File: src/rtl/input_sequencer.sv
// ----------------------------------------------------------------------------
// input_sequencer
//
// Replays a stored pattern of 2-bit {x,y} symbols onto the controller M
// input. A small 8-entry pattern buffer is loaded while idle. A start
// request then plays entries 0..len, (reps+1) times over, one symbol per
// clock. While pause is held high the playback is frozen. After the last
// symbol the block produces a one-cycle done pulse and returns to idle.
//
// Ports
//    clock     in   1  rising-edge clock
//    reset     in   1  asynchronous, active-low reset
//    wr_en     in   1  pattern-buffer write strobe (only honoured while idle)
//    wr_addr   in   3  pattern-buffer write address
//    wr_data   in   2  symbol {x,y} to store
//    len       in   3  index of the last pattern entry, sampled with start
//    reps      in   4  extra passes over the pattern, sampled with start
//    start     in   1  begin a sequence (only honoured while idle)
//    pause     in   1  freeze emission while high (only honoured while running)
//    M         out  2  emitted symbol, registered
//    m_valid   out  1  one-cycle strobe per emitted symbol, registered
//    busy      out  1  high while a sequence is running or finishing
//    done      out  1  one-cycle completion pulse, registered
//    sent_cnt  out  8  symbols emitted since the last accepted start
// ----------------------------------------------------------------------------
module input_sequencer (
   input  logic       clock,
   input  logic       reset,
   input  logic       wr_en,
   input  logic [2:0] wr_addr,
   input  logic [1:0] wr_data,
   input  logic [2:0] len,
   input  logic [3:0] reps,
   input  logic       start,
   input  logic       pause,
   output logic [1:0] M,
   output logic       m_valid,
   output logic       busy,
   output logic       done,
   output logic [7:0] sent_cnt
);

   typedef enum logic [1:0] {
      IDLE = 2'd0,
      RUN  = 2'd1,
      DONE = 2'd2
   } state_t;

   state_t     state, state_next;
   logic [2:0] ptr, ptr_next;
   logic [3:0] pass, pass_next;
   logic [2:0] len_lat, len_next;
   logic [1:0] m_next;
   logic       m_valid_next;
   logic       done_next;
   logic [7:0] cnt_next;
   logic       buf_we;
   logic [1:0] buf_mem [8];

   assign busy = (state != IDLE);

   // State and datapath registers. Everything the sequencer remembers
   // between cycles lives here; the next values come from the block below.
   always_ff @(posedge clock or negedge reset) begin
      if (!reset) begin
         state    <= IDLE;
         ptr      <= 3'd0;
         pass     <= 4'd0;
         len_lat  <= 3'd0;
         M        <= 2'b00;
         m_valid  <= 1'b0;
         done     <= 1'b0;
         sent_cnt <= 8'd0;
      end else begin
         state    <= state_next;
         ptr      <= ptr_next;
         pass     <= pass_next;
         len_lat  <= len_next;
         M        <= m_next;
         m_valid  <= m_valid_next;
         done     <= done_next;
         sent_cnt <= cnt_next;
      end
   end

   // Next-state logic. m_valid and done default low so they can only ever be
   // single-cycle strobes; M and the counters hold unless a state says
   // otherwise. A start in IDLE takes priority over a write in the same
   // cycle, so the write is dropped. The last symbol is the one emitted with
   // the pointer at len_lat on the final pass, and the move to DONE happens
   // on that same edge so no idle gap or extra symbol follows it.
   always_comb begin
      state_next   = state;
      ptr_next     = ptr;
      pass_next    = pass;
      len_next     = len_lat;
      m_next       = M;
      m_valid_next = 1'b0;
      done_next    = 1'b0;
      cnt_next     = sent_cnt;
      buf_we       = 1'b0;
      case (state)
         IDLE: begin
            if (start) begin
               state_next = RUN;
               ptr_next   = 3'd0;
               pass_next  = reps;
               len_next   = len;
               cnt_next   = 8'd0;
            end else if (wr_en) begin
               buf_we = 1'b1;
            end
         end
         RUN: begin
            if (!pause) begin
               m_next       = buf_mem[ptr];
               m_valid_next = 1'b1;
               cnt_next     = sent_cnt + 8'd1;
               if (ptr == len_lat) begin
                  ptr_next = 3'd0;
                  if (pass == 4'd0) begin
                     state_next = DONE;
                  end else begin
                     pass_next = pass - 4'd1;
                  end
               end else begin
                  ptr_next = ptr + 3'd1;
               end
            end
         end
         DONE: begin
            m_next     = 2'b00;
            done_next  = 1'b1;
            state_next = IDLE;
         end
         default: begin
            state_next = IDLE;
         end
      endcase
   end

   // Pattern buffer. Contents persist across sequences and are cleared only
   // by reset; writes are gated to IDLE by buf_we.
   always_ff @(posedge clock or negedge reset) begin
      if (!reset) begin
         for (int i = 0; i < 8; i++) begin
            buf_mem[i] <= 2'b00;
         end
      end else if (buf_we) begin
         buf_mem[wr_addr] <= wr_data;
      end
   end

endmodule

File: config.mk
export PLATFORM = asap7
export DESIGN_NAME = input_sequencer
export DESIGN_NICKNAME = d
export VERILOG_FILES = /design/src/rtl/input_sequencer.sv
export SDC_FILE = /design/constraint.sdc
export NUM_CORES = 1
export LEC_CHECK = 0
export ABC_AREA = 1
export BUFFER_PORTS_ARGS = -buffer_cell BUFx4_ASAP7_75t_R
export CORE_ASPECT_RATIO = 0.9
export CORE_UTILIZATION = 45
export CORNER = BC
export DETAILED_ROUTE_END_ITERATION = 12
export GPL_ROUTABILITY_DRIVEN = 0
export HOLD_SLACK_MARGIN = 6.0
export PLACE_DENSITY = 0.66
export SYNTH_ARGS = -nofsm -noshare
export SYNTH_HDL_FRONTEND = slang
export SYNTH_SLANG_ARGS = --single-unit
export TNS_END_PERCENT = 1
File: constraint.sdc
# times in ps, capacitances in fF
create_clock -name clock -period 250 [get_ports clock]
set_clock_uncertainty 15 [all_clocks]
set_input_delay 50 -clock clock [delete_from_list [all_inputs] [get_ports clock]]
set_output_delay 50 -clock clock [all_outputs]
set_load 1 [all_outputs]
# [Word-level counts from Yosys, hierarchy flattened]
# Index checks and enable logic that the tools add are counted.
[totals] regBits=40 input_bits=17 out_inout_bits=13 elab_cells=74
[classes] addsub=3 n_lt_le_gt_ge=3 eq_ne=8 n_mux=31 n_bitwise=2 n_reduce_logical=11
[op_table] cell="$bwmux 16" n=1
[op_table] cell="$mux 2" n=8
[op_table] cell="$mux 4" n=4
[op_table] cell="$mux 8" n=2
[op_table] cell="$pmux 8 s2" n=1
[op_table] cell="$ne 2x2->1 const B" n=5
[op_table] cell="$mux 3" n=3
[op_table] cell="$add 8x1->8 const B" n=1
[op_table] cell="$ge 4x4->1 const B" n=2
[op_table] cell="$not 3->4" n=2
[op_table] cell="$pmux 2 s2" n=2
[op_table] cell="$pmux 4 s2" n=1
[op_table] cell="$bmux 2 s3" n=1
[op_table] cell="$demux 2 s3" n=1
[op_table] cell="$mux 1" n=6
[op_table] cell="$pmux 3 s2" n=1
[op_table] cell="$reduce_bool 2->1" n=3
[op_table] cell="$reduce_and 5->1" n=1
[op_table] cell="$logic_not 4->1" n=1
[op_table] cell="$lt 4x1->1 const B" n=1
[op_table] cell="$reduce_and 2->1" n=2
[op_table] cell="$reduce_and 4->1" n=1
[op_table] cell="$sub 4x1->4 const B" n=1
[op_table] cell="$add 3x1->3 const B" n=1
[op_table] cell="6 further kinds" n=6

# [Logic depth before layout (Yosys ltp)]
# Gate-level depths: netlist of the first run.
[logic_depth] depth_word=6 mapped_depth=7 mapped_depth_nobuf=7

# [Least setup slack after synthesis of the first run]
# No wires, ideal clock.
[synth_timing] path_type="reg2reg" start="reg state[1]" end="reg pass[0]" setup_ps=15.3 arrival_ps=164.9 slack_ps=54.7 stages_incl_launch_ff=7 period_less_slack_ps=195.3 cell_sequence="DFFASRHQNx1 INVx1 NOR2x1 BUFx3 AOI22x1 NAND2x1 OAI21x1"
[synth_via] elab_chain_cells=3 elab_cells_between_ends=9 classes_between="eq/ne: 5; mux: 1; reduce/logical: 3"
[synth_lines] element="start: declaration" line="49" text="state_t state, state_next;"
[synth_lines] element="start signal: assignment" line="75" text="state <= state_next;"
[synth_lines] element="$eq 2x1->1 or $logic_not 2->1 (tied branches)" line="102" text="case (state)"
[synth_lines] element="$ne 2x2->1 (no line) or $reduce_bool 2->1 (tied branches)"
[synth_lines] element="$reduce_and 5->1 (no line)"
[synth_lines] element="end signal: assignment" line="77" text="pass <= pass_next;"
[synth_lines] element="end: declaration" line="51" text="logic [3:0] pass, pass_next;"
# Several ways; a longest one is shown, not always the timed one.
# A chain may end at the register's enable or synchronous reset.

# [Worst setup path after layout of the first run]
[layout_timing] start="reg state[1]" end="out busy"
[layout_via] elab_chain_cells=1
[layout_lines] element="$reduce_bool 2->1" line="60" text="assign busy = (state != IDLE);"
[layout_lines] element="end: declaration" line="38" text="output logic busy,"
# No other way between the ends.

==> impl_metrics.sql, run 1 <==
INSERT INTO impl_metrics (metric_group, metric, value, unit) VALUES
('critical_path', 'timing.setup.critical_path_class', 'reg -> out', ''),
('clock_tree', 'postCtsSetupBuffers', '0', ''),
('route', 'drt-total-wl', '653', 'um'),
('hold_path', 'hp-class', 'in -> reg', ''),
('clock_tree', 'root_buffer', 'BUFx2', ''),
('sta', 'final-setup-viol-count', '0', ''),
('clock_tree', 'tritoncts_num_sinks', '40', ''),
('sta', 'hold_slack', '10.5', 'ps'),
('clock_tree', 'cts.htree.levels', '2', ''),
('route', 'wl_per_cell', '1.54', 'um'),
('critical_path', 'crit_arrival', '153', 'ps'),
('grt', 'globalRoutem2Util', '17.3', '%'),
('grt', 'overall_routing_resource_usage', '6.77', '%'),
('clock_tree', 'clkSlewWorstSetupHoldPaths', '27', 'ps'),
('finish', 'post_route_cells_drive_above_1_share', '22.7', '%'),
('route', 'first_pass_iters', '3', ''),
('grt', 'grt_pass1_vias', '2360', ''),
('sta', 'totalNegativeSetupSlack', '0', 'ps'),
('synthesis', 'yosysTopAreaCell', 'DFFASRHQNx1', ''),
('finish', 'layout-area-overhead-vs-synth', '17.8', '%'),
('finish', 'num_antenna_cells', '0', ''),
('synthesis', 'share_of_the_synthesized_area_in_the_top_cell_type', '38.9', '%'),
('finish', 'num-fill-cells', '497', ''),
('flow_run', 'max-cap-violations', '0', ''),
('grt', 'global_route.peak_usage_layer', 'M2', ''),
('clock_tree', 'tritoncts.num_buffers', '5', ''),
('synthesis', 'mappedNetlistArea', '39.0', 'um^2'),
('route', 'drc', '0', ''),
('route', 'drt_first_iter_violations', '51', ''),
('synthesis', 'count_of_yosys_warnings_during_synthesis', '1', ''),
('route', 'routed_via_density', '5.78', ''),
('synthesis', 'synth_sequential_area_ratio', '38.9', '%'),
('finish', 'fin_nets', '377', ''),
('grt', 'largest_net_degree_at_the_start_of_global_routing', '41', ''),
('critical_path', 'setup.worst_path.end', 'busy', ''),
('run_status', 'status', 'finished clean', ''),
('sta', 'grt_setup_unrepaired', 'no', ''),
('synthesis', 'synth-main-ff-cell', 'DFFASRHQNx1', ''),
('placement', 'dpl.hpwl', '508', 'um'),
('route', 'ant_nets', '0', ''),
('critical_path', 'rr_endpoint', 'sent_cnt[3]', ''),
('synthesis', 'yosysUniqueCellTypes', '27', ''),
('sta', 'slew_at_the_pin_with_the_worst_max_slew_slack', '88.4', 'ps'),
('clock_tree', 'tritoncts', 'done', ''),
('finish', 'register_area', '15.2', 'um^2'),
('floorplan', 'start_util', '46.2', '%'),
('sta', 'slew-limit-headroom', '72.4', '%'),
('floorplan', 'fp.coreArea', '84.4', 'um^2'),
('critical_path', 'cpPeakStageDelay', '62', 'ps'),
('critical_path', 'max_fanout_on_critical_path', '6', ''),
('grt', 'globalRoutem4Util', '2.09', '%'),
('clock_tree', 'clock_path_buffers', '2', ''),
('critical_path', 'worstSetupStartpointType', 'flip-flop', ''),
('placement', 'port_buffer_count', '29', ''),
('critical_path', 'critPathCaptureType', 'output pin', ''),
('grt', 'grt_pass1_wl', '1.13', 'mm'),
('floorplan', 'io_pins', '30', ''),
('floorplan', 'die-area', '128', 'um^2'),
('power', 'power_density', '30200', 'nW/um^2'),
('synthesis', 'post-synth-top-count-cell', 'NOR2x1', ''),
('critical_path', 'setup.reg_to_reg.worst_slack', '40', 'ps'),
('synthesis', 'synth_async_reset_ratio', '100', '%'),
('power', 'static-leakage-power', '0.0214', 'uW'),
('synthesis', 'synth-seq-cells', '40', ''),
('grt', 'globalRoute.totalOverflow', '0', ''),
('synthesis', 'ys_top_cells_by_count', 'NOR2x1 (54), INVx1 (44), DFFASRHQNx1 (40)', ''),
('critical_path', 'crit_chain', 'AND2x2, INVx1, BUFx4', ''),
('synthesis', 'postSynthAreaPerCell', '0.136', 'um^2'),
('critical_path', 'startpoint', 'state[1]', ''),
('critical_path', 'r2r.worst_path.cells', '6', ''),
('sta', 'maxSlewViolCount', '0', '');
==> worst min-delay path by stage <==
stage	end	slack, ps	depth (start not counted)
after floorplan	M[0]	18	0
after global placement	sent_cnt[1]	27	1
after detailed placement	sent_cnt[1]	28	1
after CTS	len_lat[0]	9	2
after global routing	len_lat[0]	8	2
final	len_lat[0]	10	2
==> state kept, by name (all words and copies together) (netlist names) <==
register  cells
M             2
buf_mem      16
done          1
len_lat       3
m_valid       1
pass          4
ptr           3
sent_cnt      8
state         2
==> where the power goes <==
part	switching [uW]	leakage (uW)	internal, uW
clock	77.6	0.000457	55.1
combinational	467	0.0165	335
sequential	81.1	0.00449	371
==> cell families after synthesis <==
family                    synth area share [%]
other                                    0.112
AOI/OAI and AO/OA                         21.2
buffers and inverters                     7.40
DFF                                       38.9
and+or+nand+nor                           27.4
xor gates and xnor gates                  4.93
==> routing by layer <==
layer	part of all wire, %	routed length (um)	vias up
M7	0	0	-
M6	0	0	0
M5	2.8	18	0
M4	7.2	47	21
M3	46	300	91
M2	44	287	1337
M1	-	-	1007
==> layout make-up <==
class / count / area share, %
Clock buffer: 8 / 1.49
Inverter: 45 / 4.38
Multi-Input combinational cell: 192 / 45.5
Sequential cell: 40 / 33.0
Tap cell: 64 / 4.06
Tie cell: 40 / 3.81
Timing Repair Buffer: 36 / 7.74
==> critical path: cells and delay by family, from the launching register on <==
kind,cells,cell delay (ps)
flip-flops,1,62
AND/OR/NAND/NOR,1,28
buffers and inverters,2,24
==> cell usage in the layout (no fill, tap or decap), types with 7 or more instances in the layout <==
cell	n
NOR2x1	54
INVx1	44
DFFASRHQNx1	40
TIEHIx1	40
BUFx4	29
OAI21x1	24
AOI21x1	24
NAND2x1	23
AO21x1	11
XOR2x2	9
AND2x2	8
NAND3x1	8
BUFx2	8
OA21x2	7
==> stage by stage <==
stage / utilization, % / cells / power [uW] / setup WS, ps / instance area (um^2)
detailed placement: 53.5 / 416 / 1260 / 40.6 / 45.2
global placement: 53.5 / 416 / 1260 / 45.4 / 45.2
floorplan: - / 326 / 1150 / 54.7 / 40.7
finish: 54.4 / 425 / 1390 / 31.8 / 45.9
CTS: 54.4 / 425 / 1400 / 29.9 / 45.9
global route: 54.4 / 425 / 1440 / 24.8 / 45.9
==> repair_timing <==
action | CTS | global route
hold endpoints to repair | 6 | 0
gates resized for setup | 0 | 0
hold buffers | 1 | 0
Power figures use the tool's default switching activity.
==> inputs of run 2 (changes only) <==
--- a/config.mk
+++ b/config.mk
@@ -6,6 +6,7 @@
 export NUM_CORES = 1
 export LEC_CHECK = 0
 export ABC_AREA = 1
+export ABC_CLOCK_PERIOD_IN_PS = 230
 export BUFFER_PORTS_ARGS = -buffer_cell BUFx4_ASAP7_75t_R
 export CORE_ASPECT_RATIO = 0.9
 export CORE_UTILIZATION = 45
@@ -14,6 +15,7 @@
 export GPL_ROUTABILITY_DRIVEN = 0
 export HOLD_SLACK_MARGIN = 6.0
 export PLACE_DENSITY = 0.66
+export SKIP_LAST_GASP = 1
 export SYNTH_ARGS = -nofsm -noshare
 export SYNTH_HDL_FRONTEND = slang
 export SYNTH_SLANG_ARGS = --single-unit
==> constraint.sdc (replaced) <==
# times in ps, capacitances in fF
create_clock -name clock -period 230 [get_ports clock]
set_clock_uncertainty 15 [all_clocks]
set_input_delay 46 -clock clock [delete_from_list [all_inputs] [get_ports clock]]
set_output_delay 46 -clock clock [all_outputs]
set_load 1 [all_outputs]
==> impl_metrics.sql, run 2 (synthesis gave the netlist of run 1 again) <==
INSERT INTO impl_metrics (metric_group, metric, value, unit) VALUES
('sta', 'slew-limit-headroom', '72.0', '%'),
('sta', 'timing.final.crit_share', '93.3', '%'),
('critical_path', 'critPathSlowestCell', 'DFFASRHQNx1', ''),
('floorplan', 'start_util', '46.2', '%'),
('route', 'vias', '2495', ''),
('route', 'wl_per_cell', '1.49', 'um'),
('finish', 'final_cell_mix', 'NOR2x1 (54), INVx1 (44), DFFASRHQNx1 (40), TIEHIx1 (40), BUFx4 (29)', ''),
('critical_path', 'crit_arrival', '154', 'ps'),
('floorplan', 'io_pins', '30', ''),
('finish', 'layout_commonest_cell', 'NOR2x1', ''),
('power', 'power_density', '32500', 'nW/um^2'),
('power', 'power.switching_fraction', '44.9', '%'),
('finish', 'registers.top_by_ff_count', 'buf_mem', ''),
('critical_path', 'max_fanout_on_critical_path', '6', ''),
('floorplan', 'die_y', '10.8', 'um'),
('clock_tree', 'tritoncts.num_buffers', '5', ''),
('route', 'drt-total-wl', '641', 'um'),
('floorplan', 'die-area', '128', 'um^2'),
('critical_path', 'critical-path-top-delay-family', 'flip-flops', ''),
('grt', 'grt_pass1_wl', '1.09', 'mm'),
('floorplan', 'die_x', '11.8', 'um'),
('route', 'drc', '0', ''),
('power', 'power.switching', '677', 'uW'),
('critical_path', 'worst_ep_required_time', '169', 'ps'),
('floorplan', 'fp.coreArea', '84.4', 'um^2'),
('sta', 'final-setup-viol-count', '0', ''),
('sta', 'slew_at_the_pin_with_the_worst_max_slew_slack', '89.6', 'ps'),
('route', 'drt_first_iter_violations', '92', ''),
('critical_path', 'cp_buf_inv_count', '2', ''),
('critical_path', 'timing.setup.critical_path_class', 'reg -> out', ''),
('sta', 'maxSlewViolCount', '0', ''),
('clock_tree', 'clock_path_buffers', '2', ''),
('grt', 'globalRoute.totalOverflow', '0', ''),
('grt', 'grt_pass1_vias', '2367', ''),
('finish', 'largest_reg_flops', '16', ''),
('clock_tree', 'root_buffer', 'BUFx2', ''),
('sta', 'layout_min_cycle_time', '215', 'ps'),
('critical_path', 'worstSetupStartpointType', 'flip-flop', ''),
('power', 'power.ir.vdd_worst', '7940', 'uV'),
('sta', 'final-hold-violation-count', '0', ''),
('finish', 'num-fill-cells', '495', ''),
('power', 'power.combinational.fraction', '57.9', '%'),
('power', 'power_report.internal_total', '831', 'uW'),
('flow_run', 'max-cap-violations', '0', ''),
('finish', 'fin_nets', '382', ''),
('finish', 'num_antenna_cells', '0', ''),
('finish', 'layout-area-overhead-vs-synth', '18.8', '%'),
('route', 'first_pass_iters', '3', ''),
('grt', 'overall_routing_resource_usage', '6.52', '%'),
('hold_path', 'hp-class', 'in -> async', ''),
('power', 'pwr-share-clk', '9.5', '%'),
('clock_tree', 'cts.htree.levels', '2', ''),
('clock_tree', 'tritoncts_num_sinks', '40', ''),
('route', 'm3_length', '301', 'um'),
('power', 'seq_power_share', '32.5', '%'),
('clock_tree', 'post_cts_resized', '0', ''),
('floorplan', 'row_count', '32', ''),
('critical_path', 'crit_chain', 'AND2x2, INVx1, BUFx4', ''),
('critical_path', 'critPathCaptureType', 'output pin', ''),
('route', 'routed_via_density', '5.80', ''),
('route', 'wl_m2', '279', 'um'),
('sta', 'grt_setup_unrepaired', 'no', ''),
('grt', 'largest_net_degree_at_the_start_of_global_routing', '41', ''),
('finish', 'biggestRegsByFlops', 'buf_mem x16, sent_cnt x8, pass x4', ''),
('route', 'detailroute.wirelength.m4', '39', 'um'),
('clock_tree', 'postCtsSetupBuffers', '0', ''),
('critical_path', 'cpPeakStageDelay', '63', 'ps'),
('placement', 'port_buffer_count', '29', ''),
('clock_tree', 'insertion_delay', '39', 'ps'),
('sta', 'totalNegativeSetupSlack', '0', 'ps'),
('sta', 'max_clk_rate', '4.66', 'GHz'),
('finish', 'post_route_cells_drive_above_1_share', '23.8', '%'),
('route', 'ant_nets', '0', ''),
('clock_tree', 'tritoncts', 'done', ''),
('clock_tree', 'clkSlewWorstSetupHoldPaths', '27', 'ps'),
('placement', 'dpl.hpwl', '509', 'um'),
('run_status', 'status', 'finished clean', ''),
('sta', 'hold_slack', '9.32', 'ps'),
('power', 'static-leakage-power', '0.0217', 'uW');
[run 2: cell types whose count changed in the layout (fill, tap and decap cells not counted), sizes merged]
cell and change:
BUF +5
[run 2: per-layer routing]
| metal | global-route usage (%) | vias to the layer above | share of wire (%) |
|---|---|---|---|
| M7 | 0 | - | 0 |
| M2 | 15.9 | 1377 | 44 |
| M1 | - | 1017 | - |
| M4 | 2.06 | 22 | 6.1 |
| M3 | 12.1 | 79 | 47 |
| M6 | 0 | 0 | 0 |
| M5 | 2.10 | 0 | 3.3 |
[run 2: worst register-to-register path, delay by kind of cell, from the launching register on]
kind	cells	stage delay (ps)
compound gates	2	28
simple gates	3	53
buf+inv	2	45
flops	1	63
[run 2: what timing repair did]
item / CTS / global route
endpoints found under the setup margin: 0 / 0
hold buffers: 4 / 0
endpoints found under the hold margin: 43 / 0
[run 2: layout make-up]
type                            count  area, um^2  share of cell area, %
Multi-Input combinational cell    192        20.9                   45.1
Sequential cell                    40        15.2                   32.7
Timing Repair Buffer               41        3.95                   8.53
Tie cell                           40        1.75                   3.78
Tap cell                           64        1.87                   4.03
Clock buffer                        8       0.685                   1.48
Inverter                           45        2.01                   4.34
[run 2: worst paths after layout]
path / from / endpoint / slack, ps / depth (start not counted)
min in group clock: wr_data[1] / buf_mem[15] / 16 / 3
max in group asynchronous: reset / buf_mem[13] / 161 / 2
worst max-delay path: state[1] / busy / 15 / 3
worst min register to register: sent_cnt[1] / sent_cnt[1] / 28 / 1
worst min-delay path: reset / buf_mem[14] / 9 / 2
worst max register to register: state[1] / pass[0] / 26 / 7
[run 2: metrics by stage]
stage	instance area (um^2)	std cells	worst slack, ps	total power, uW	utilization, %
2_1_floorplan	40.7	326	34.7	1250	-
3_3_place_gp	45.4	418	31.4	1370	53.7
3_5_place_dp	45.4	418	28.6	1380	53.7
4_1_cts	46.3	430	14.3	1520	54.9
5_1_grt	46.3	430	7.91	1570	54.9
6_report	46.3	430	15.4	1510	54.9
[run 2: power groups by stage]
| stage | combinational, uW | sequential [uW] | clock (uW) |
|---|---|---|---|
| 2_1_floorplan | 759 | 488 | 0 |
| 3_3_place_gp | 872 | 497 | 0 |
| 3_5_place_dp | 878 | 500 | 0 |
| 4_1_cts | 881 | 492 | 147 |
| 5_1_grt | 920 | 498 | 155 |
| 6_report | 874 | 491 | 144 |
==> inputs of run 3 (changes only) <==
--- a/config.mk
+++ b/config.mk
@@ -14,6 +14,7 @@
 export DETAILED_ROUTE_END_ITERATION = 12
 export GPL_ROUTABILITY_DRIVEN = 0
 export HOLD_SLACK_MARGIN = 6.0
+export MAX_ROUTING_LAYER = M5
 export PLACE_DENSITY = 0.66
 export SKIP_LAST_GASP = 1
 export SYNTH_ARGS = -nofsm -noshare
==> impl_metrics.sql, run 3 (synthesis gave the netlist of run 1 again) <==
INSERT INTO impl_metrics (metric_group, metric, value, unit) VALUES
('run_status', 'status', 'finished clean', ''),
('floorplan', 'row_count', '32', ''),
('clock_tree', 'root_buffer', 'BUFx2', ''),
('critical_path', 'timing.setup.critical_path_class', 'reg -> out', ''),
('route', 'ant_nets', '0', ''),
('route', 'drt_first_iter_violations', '100', ''),
('grt', 'grt_pass1_wl', '1.10', 'mm'),
('clock_tree', 'post_cts_resized', '0', ''),
('power', 'power.ir.vdd_worst', '8550', 'uV'),
('clock_tree', 'tritoncts_num_sinks', '40', ''),
('route', 'wl_per_cell', '1.49', 'um'),
('hold_path', 'hp-class', 'in -> async', ''),
('floorplan', 'die_x', '11.8', 'um'),
('sta', 'grt_setup_unrepaired', 'no', ''),
('floorplan', 'fp.coreArea', '84.4', 'um^2'),
('finish', 'layout_commonest_cell', 'NOR2x1', ''),
('grt', 'grt_pass1_vias', '2363', ''),
('sta', 'totalNegativeSetupSlack', '0', 'ps'),
('power', 'power_density', '32500', 'nW/um^2'),
('sta', 'slew-limit-headroom', '76.5', '%'),
('finish', 'area_used_by_multi_input_combinational_logic', '20.9', 'um^2'),
('finish', 'fin_nets', '382', ''),
('finish', 'largest_reg_flops', '16', ''),
('floorplan', 'io_pins', '30', ''),
('critical_path', 'critical-path-top-delay-family', 'flip-flops', ''),
('clock_tree', 'cts.htree.levels', '2', ''),
('critical_path', 'critPathCaptureType', 'output pin', ''),
('finish', 'final_cell_area', '46.3', 'um^2'),
('clock_tree', 'postCtsSetupBuffers', '0', ''),
('critical_path', 'cp_buf_inv_count', '2', ''),
('floorplan', 'die-area', '128', 'um^2'),
('sta', 'max_clk_rate', '4.67', 'GHz'),
('floorplan', 'start_util', '46.2', '%'),
('sta', 'slew_at_the_pin_with_the_worst_max_slew_slack', '75.1', 'ps'),
('sta', 'final-setup-viol-count', '0', ''),
('sta', 'hold_slack', '12.1', 'ps'),
('flow_run', 'max-cap-violations', '0', ''),
('finish', 'post_route_cells_drive_above_1_share', '23.8', '%'),
('critical_path', 'worstSetupStartpointType', 'flip-flop', ''),
('sta', 'maxSlewViolCount', '0', ''),
('finish', 'num_antenna_cells', '0', ''),
('grt', 'largest_net_degree_at_the_start_of_global_routing', '41', ''),
('power', 'static-leakage-power', '0.0217', 'uW'),
('route', 'routed_via_density', '5.78', ''),
('route', 'vias', '2487', ''),
('clock_tree', 'clock_path_buffers', '2', ''),
('critical_path', 'worst_ep_required_time', '169', 'ps'),
('finish', 'biggestRegsByFlops', 'buf_mem x16, sent_cnt x8, pass x4', ''),
('grt', 'overall_routing_resource_usage', '8.50', '%'),
('floorplan', 'die_y', '10.8', 'um'),
('finish', 'register_area', '15.2', 'um^2'),
('clock_tree', 'tritoncts', 'done', ''),
('finish', 'num-fill-cells', '504', ''),
('critical_path', 'max_fanout_on_critical_path', '6', ''),
('placement', 'dpl.hpwl', '512', 'um'),
('route', 'first_pass_iters', '3', ''),
('critical_path', 'crit_chain', 'AND2x2, INVx1, BUFx4', ''),
('clock_tree', 'clkSlewWorstSetupHoldPaths', '27', 'ps'),
('sta', 'layout_min_cycle_time', '214', 'ps'),
('placement', 'dpl_cell_area', '45.4', 'um^2'),
('route', 'drt-total-wl', '640', 'um'),
('critical_path', 'critPathSlowestCell', 'DFFASRHQNx1', ''),
('grt', 'globalRoute.totalOverflow', '0', ''),
('finish', 'layout-area-overhead-vs-synth', '18.8', '%'),
('finish', 'registers.top_by_ff_count', 'buf_mem', ''),
('placement', 'port_buffer_count', '29', ''),
('critical_path', 'crit_arrival', '153', 'ps'),
('sta', 'final-hold-violation-count', '0', ''),
('clock_tree', 'tritoncts.num_buffers', '5', ''),
('route', 'drc', '0', ''),
('finish', 'final_cell_mix', 'NOR2x1 (54), INVx1 (44), DFFASRHQNx1 (40), TIEHIx1 (40), BUFx4 (29)', ''),
('sta', 'timing.final.crit_share', '93.1', '%'),
('finish', 'fin_util', '54.9', '%'),
('clock_tree', 'insertion_delay', '40', 'ps'),
('critical_path', 'cpPeakStageDelay', '62', 'ps');
[run 3: cell type report]
type | count | share of cell area [%]
Multi-Input combinational cell | 192 | 45.1
Sequential cell | 40 | 32.7
Timing Repair Buffer | 41 | 8.53
Inverter | 45 | 4.34
Tap cell | 64 | 4.03
Tie cell | 40 | 3.78
Clock buffer | 8 | 1.48
[run 3: layer usage]
metal,wire [um],up-vias,global-route usage [%]
M1,-,1017,-
M2,276,1358,15.8
M3,301,90,12.4
M4,46,22,2.06
M5,16,0,1.78
M6,0,0,-
M7,0,-,-
[run 3: power breakdown]
part	internal (uW)	leakage, uW	switching [uW]
Combinational	369	0.0168	505
Sequential	403	0.00449	87.7
Clock	59.9	0.000457	84.5
Total	831	0.0217	677
[run 3: stage by stage]
| step | total power, uW | setup slack [ps] | cells |
|---|---|---|---|
| 2_1_floorplan | 1250 | 34.7 | 326 |
| 3_5_place_dp | 1380 | 28.9 | 418 |
| 5_1_grt | 1570 | 8.25 | 430 |
| 6_report | 1510 | 15.9 | 430 |
| 3_3_place_gp | 1370 | 31.4 | 418 |
| 4_1_cts | 1520 | 14.4 | 430 |
[run 3: path summary, 6_finish.rpt]
check / from / to / slack (ps) / cells past startpoint
max: state[1] / busy / 16 / 3
min: reset / buf_mem[3] / 12 / 2
max reg2reg: state[1] / pass[0] / 27 / 7
min reg2reg: sent_cnt[1] / sent_cnt[1] / 28 / 1
max in group asynchronous: reset / sent_cnt[5] / 166 / 2
min in group clock: wr_data[0] / buf_mem[0] / 16 / 3
[run 3: what timing repair did]
item                       4_1_cts  5_1_grt
hold endpoints to repair        37        0
setup endpoints to repair        0        0
hold buffers                     4        0
